==> src/rtl/m20k_req_ctrl.sv <==
// m20k_req_ctrl: credit-based request/response controller for a synchronous RAM.
// Write acknowledges are enabled by defining M20K_REQ_CTRL_WRACK_EN.
module m20k_req_ctrl #(
   parameter int AW    = 10,
   parameter int DW    = 16,
   parameter int DEPTH = 4
) (
   input  logic          CLK,
   input  logic          RSTN,
   input  logic          REQ_VALID,
   output logic          REQ_READY,
   input  logic          REQ_WE,
   input  logic [AW-1:0] REQ_ADDR,
   input  logic [DW-1:0] REQ_DATA,
   input  logic [DW-1:0] REQ_WEM,
   output logic          RSP_VALID,
   input  logic          RSP_READY,
   output logic [DW-1:0] RSP_DATA,
`ifdef M20K_REQ_CTRL_WRACK_EN
   output logic          RSP_WR,
`endif
   output logic          MEM_CE,
   output logic          MEM_WE,
   output logic [AW-1:0] MEM_A,
   output logic [DW-1:0] MEM_D,
   output logic [DW-1:0] MEM_WEM,
   input  logic [DW-1:0] MEM_Q
);

   localparam int PW = (DEPTH > 1) ? $clog2(DEPTH) : 1;
   localparam int CW = $clog2(DEPTH + 1);

   logic          acc;
   logic          push;
   logic          pop;
   logic          pend_q, pend_d;
   logic [PW-1:0] wp_q, wp_d;
   logic [PW-1:0] rp_q, rp_d;
   logic [CW-1:0] cnt_q, cnt_d;
   logic [CW:0]   used;
   logic [DW-1:0] push_dat;
   logic [DW-1:0] dat_q [DEPTH];
`ifdef M20K_REQ_CTRL_WRACK_EN
   logic          pend_wr_q, pend_wr_d;
   logic          wr_q [DEPTH];
`endif

   // In-flight reads hold a credit, so the FIFO can never overflow.
   assign used      = {1'b0, cnt_q} + {{CW{1'b0}}, pend_q};
   assign REQ_READY = RSTN & (used < (CW+1)'(DEPTH));
   assign acc       = REQ_VALID & REQ_READY;

   assign MEM_CE  = acc;
   assign MEM_WE  = acc & REQ_WE;
   assign MEM_A   = REQ_ADDR;
   assign MEM_D   = REQ_DATA;
   assign MEM_WEM = REQ_WEM;

   assign RSP_VALID = (cnt_q != '0);
   assign RSP_DATA  = RSP_VALID ? dat_q[rp_q] : '0;
   assign pop       = RSP_VALID & RSP_READY;
   assign push      = pend_q;

`ifdef M20K_REQ_CTRL_WRACK_EN
   assign RSP_WR   = RSP_VALID & wr_q[rp_q];
   assign push_dat = pend_wr_q ? '0 : MEM_Q;
`else
   assign push_dat = MEM_Q;
`endif

   always_comb begin
      pend_d = acc & ~REQ_WE;
      wp_d   = wp_q;
      rp_d   = rp_q;
      cnt_d  = cnt_q;
`ifdef M20K_REQ_CTRL_WRACK_EN
      pend_d    = acc;
      pend_wr_d = acc & REQ_WE;
`endif
      if (push) begin
         wp_d = (wp_q == PW'(DEPTH-1)) ? '0 : wp_q + PW'(1);
      end
      if (pop) begin
         rp_d = (rp_q == PW'(DEPTH-1)) ? '0 : rp_q + PW'(1);
      end
      unique case ({push, pop})
         2'b10:   cnt_d = cnt_q + CW'(1);
         2'b01:   cnt_d = cnt_q - CW'(1);
         default: cnt_d = cnt_q;
      endcase
   end

   always_ff @(posedge CLK or negedge RSTN) begin
      if (!RSTN) begin
         pend_q <= 1'b0;
         wp_q   <= '0;
         rp_q   <= '0;
         cnt_q  <= '0;
      end else begin
         pend_q <= pend_d;
         wp_q   <= wp_d;
         rp_q   <= rp_d;
         cnt_q  <= cnt_d;
      end
   end

`ifdef M20K_REQ_CTRL_WRACK_EN
   always_ff @(posedge CLK or negedge RSTN) begin
      if (!RSTN) begin
         pend_wr_q <= 1'b0;
      end else begin
         pend_wr_q <= pend_wr_d;
      end
   end
`endif

   // Storage needs no reset: RSP_DATA is masked while the FIFO is empty.
   always_ff @(posedge CLK) begin
      if (push) begin
         dat_q[wp_q] <= push_dat;
`ifdef M20K_REQ_CTRL_WRACK_EN
         wr_q[wp_q]  <= pend_wr_q;
`endif
      end
   end

endmodule

==> config.mk <==
export PLATFORM = ihp-sg13g2
export DESIGN_NAME = m20k_req_ctrl
export DESIGN_NICKNAME = d
export VERILOG_FILES = /design/src/rtl/m20k_req_ctrl.sv
export SDC_FILE = /design/constraint.sdc
export NUM_CORES = 1
export LEC_CHECK = 0
export BUFFER_PORTS_ARGS = -buffer_cell sg13g2_buf_2
export CAP_MARGIN = 10
export CELL_PAD_IN_SITES_DETAIL_PLACEMENT = 0
export CELL_PAD_IN_SITES_GLOBAL_PLACEMENT = 1
export CORE_ASPECT_RATIO = 2
export CORE_MARGIN = 24
export CORE_UTILIZATION = 45
export DETAILED_ROUTE_END_ITERATION = 7
export PLACE_DENSITY = 0.86
export SLEW_MARGIN = 40
export SYNTH_ARGS = -nofsm -noshare
export SYNTH_HDL_FRONTEND = slang
export SYNTH_SLANG_ARGS = --single-unit
==> constraint.sdc <==
create_clock -name CLK -period 1.9 [get_ports CLK]
set_input_delay 0.285 -clock CLK [delete_from_list [all_inputs] [get_ports CLK]]
set_output_delay 0.285 -clock CLK [all_outputs]
set_load 0.01 [all_outputs]
==> impl_results.md <==
- Vias: between 1500 and 2000
- Seq cells post-synth: 72
- Initial antenna violation count: 0
- DRT Wirelength: 9920 um
- Sink Count: 72
- Max incr delay on CP: 380 ps
- CP arrival: 1290 ps
- FF-to-FF setup slack: 550 ps
- Final Net Count: between 400 and 500
- Max-fanout violation count: 1
- Max-Cap Viols: 0
- Final core occ: a little under three fifths
- Failing checks: max-fanout violations
- Hold Fails Final Rpt: 0
- DRC: 0
- N_taps: 0
- Setup Skew: 5.00 ps
- Placed cells: about 330
- Slew @ Worst Pin: 446 ps
- RSZ-0062 raised after global routing: false
- Maximum VDD drop: 0.0154 V
- GRT Util Overall: 4.99%
- Max Slew Vio Count: 0
- Router iterations before antenna repair: 4
- Routed Antenna Nets: 0
- Final RePlAce weighted congestion: 0.502
- Worst EP required: ~1600 ps
- Commonest non-fill, non-tap cell in the layout: dfrbpq_1
- Yosys warns: 1
- H-Tree Depth: 4
- Startpoint types: flop
- CP cell instances: buf_2 > mux4_1 > nor2b_1 > buf_2
- Area growth syn-to-layout: 19.9%
- Crit Path Class: flop to output pin
- HP Class: input port to flop
- Post-route setup slack: about 320 ps
- Insertion delay to the later sink of the worst-skew pair: 290 ps
- Sequential area share after synthesis: between 50% and 60%
- CORE AREA: 0.0137 mm2
- Synth Area per Inst: 24.4 um2
- Port buffer count: 40
- Status: finished, violations left
- Largest net degree at the start of global routing: 17
- Hold_buf cts: 0
- Starting Density: 46.6%
- # IOs: 125
- Cell Rows: 43
- Cells after synthesis: 261
- Worst-path fanout max: 7
- Tmin final: 1580 ps
- Tcrit/Tclk final: 83.1%
- TritonCTS Buffers: 17
- CTS max path bufs: 2
- FMAX: 633 MHz
- DIE AREA: 0.0286 mm2
- Slew HR: 82.2%
- CTS tree: built
- Cell leakage power: 432 nW
- Pre-CTS WS: between 500 and 600 ps
- Diode count: 0
- Share of cells above drive strength 1: 20.5%
- PwrDens: ~890 mW/mm2
- Critical Path Slowest Stage Cell: dfrbpq_1
- Die height: about 220 um
- Vias in the first global route: 2168
- Iteration-0 DRC Markers: 57
- Postcts setup bufs: 0
- Root buf cell: buf_8
- Setup TNS after final layout: 0 ps
- Final setup fails: 0
- Post_cts resized: 0
- DP Wirelength: around 7500 um
- Filler-free cell count of the finished design: 352
- Yosys cell types: 27
- Avg Vias per Cell: around 5.5
- Worst Setup End Kind: output pin
- Drt wl/cell: 28.2 um
- Die Wd: 132 um
- Commonest cells after routing, fill and taps aside: 72 x dfrbpq_1, 64 x tiehi, 58 x mux2_1, 43 x buf_2, 20 x nor2b_1
- Synthesized cell area: 0.00636 mm2
- Most frequent CP cell: buf_2
- Total gr overflow: 0
- Global-route wire length before repair: 15100 um
- Clk pin slew, worst setup/hold paths: approximately 30 ps
==> logic make-up (layout without fill, tap and decap cells) <==
family | after synthesis | in the layout | share of synthesized area [%]
mux | 80 | 80 | 28.0
flops | 72 | 72 | 55.4
buf+inv | 58 | 86 | 8.35
simple gates | 41 | 41 | 6.22
xor+xnor | 6 | 6 | 1.37
compound gates | 3 | 3 | 0.513
other cells | 1 | 64 | 0.114
==> state kept, by name (all words and copies together), names as in the netlist <==
register / count
pend_q: 1
wp_q: 2
cnt_q: 3
rp_q: 2
dat_q: 64
==> worst max-delay path, delay by kind of cell (launching register included) <==
kind                   cells  cell delay (ps)
multiplexers               1              250
buffers and inverters      2              300
flip-flops                 1              380
AND/OR/NAND/NOR            1               70
==> metrics by stage <==
step           area (um2)  power (mW)  hold slack (ps)
6_report             7630        6.78              119
5_1_grt              7630        7.08              101
4_1_cts              7630        6.86              111
3_5_place_dp         6840        5.06              309
3_3_place_gp         6840        5.03              308
2_1_floorplan        6820        4.57              287
==> report_power, final <==
part	internal, mW	total [mW]	switching (mW)
sequential	3.05	3.36	0.309
combinational	1.10	1.65	0.541
clock	1.27	1.78	0.506
total	5.42	6.78	1.36
==> synth_stat cells (all sizes together) <==
| master | n | area [um2] |
|---|---|---|
| a221oi | 1 | 14.5 |
| and2 | 2 | 18.1 |
| and3 | 1 | 12.7 |
| buf | 54 | 497 |
| dfrbpq | 72 | 3530 |
| inv | 4 | 34.5 |
| mux2 | 64 | 1170 |
| mux4 | 16 | 610 |
| nand2 | 4 | 29.0 |
| nand3 | 4 | 36.3 |
| nand3b | 3 | 38.1 |
| nand4 | 1 | 10.9 |
| nor2 | 2 | 18.1 |
| nor2b | 20 | 181 |
| nor3 | 4 | 50.8 |
| o21ai | 2 | 18.1 |
| tiehi | 1 | 7.26 |
| xnor2 | 4 | 58.1 |
| xor2 | 2 | 29.0 |
==> per-layer routing <==
| layer | routed length (um) | GRT usage (%) |
|---|---|---|
| Metal2 | 5690 | 13.0 |
| Metal3 | 4140 | 7.39 |
| Metal4 | 89 | 0.142 |
| Metal5 | 0 | 0 |
==> cell type report <==
class                           instances  area [um2]
Clock buffer                           17         749
Inverter                                4        34.5
Sequential cell                        72        3530
Multi-Input combinational cell        130        2300
Clock inverter                          8        43.5
Tie cell                               64         464
Timing Repair Buffer                   57         515
Fill cell                             719        6020
==> path summary, 6_finish.rpt <==
| path | cells after the start | startpoint | to |
|---|---|---|---|
| setup / recovery | 4 | rp_q[0] | RSP_DATA[8] |
| hold / removal | 2 | REQ_WE | pend_q |
| setup reg to reg | 5 | pend_q | dat_q[0][0] |
| hold reg to reg | 1 | dat_q[2][6] | dat_q[2][6] |
| max in group asynchronous | 2 | RSTN | wp_q[1] |
| min in group asynchronous | 2 | RSTN | cnt_q[2] |
(Power assumes the default switching activity.)
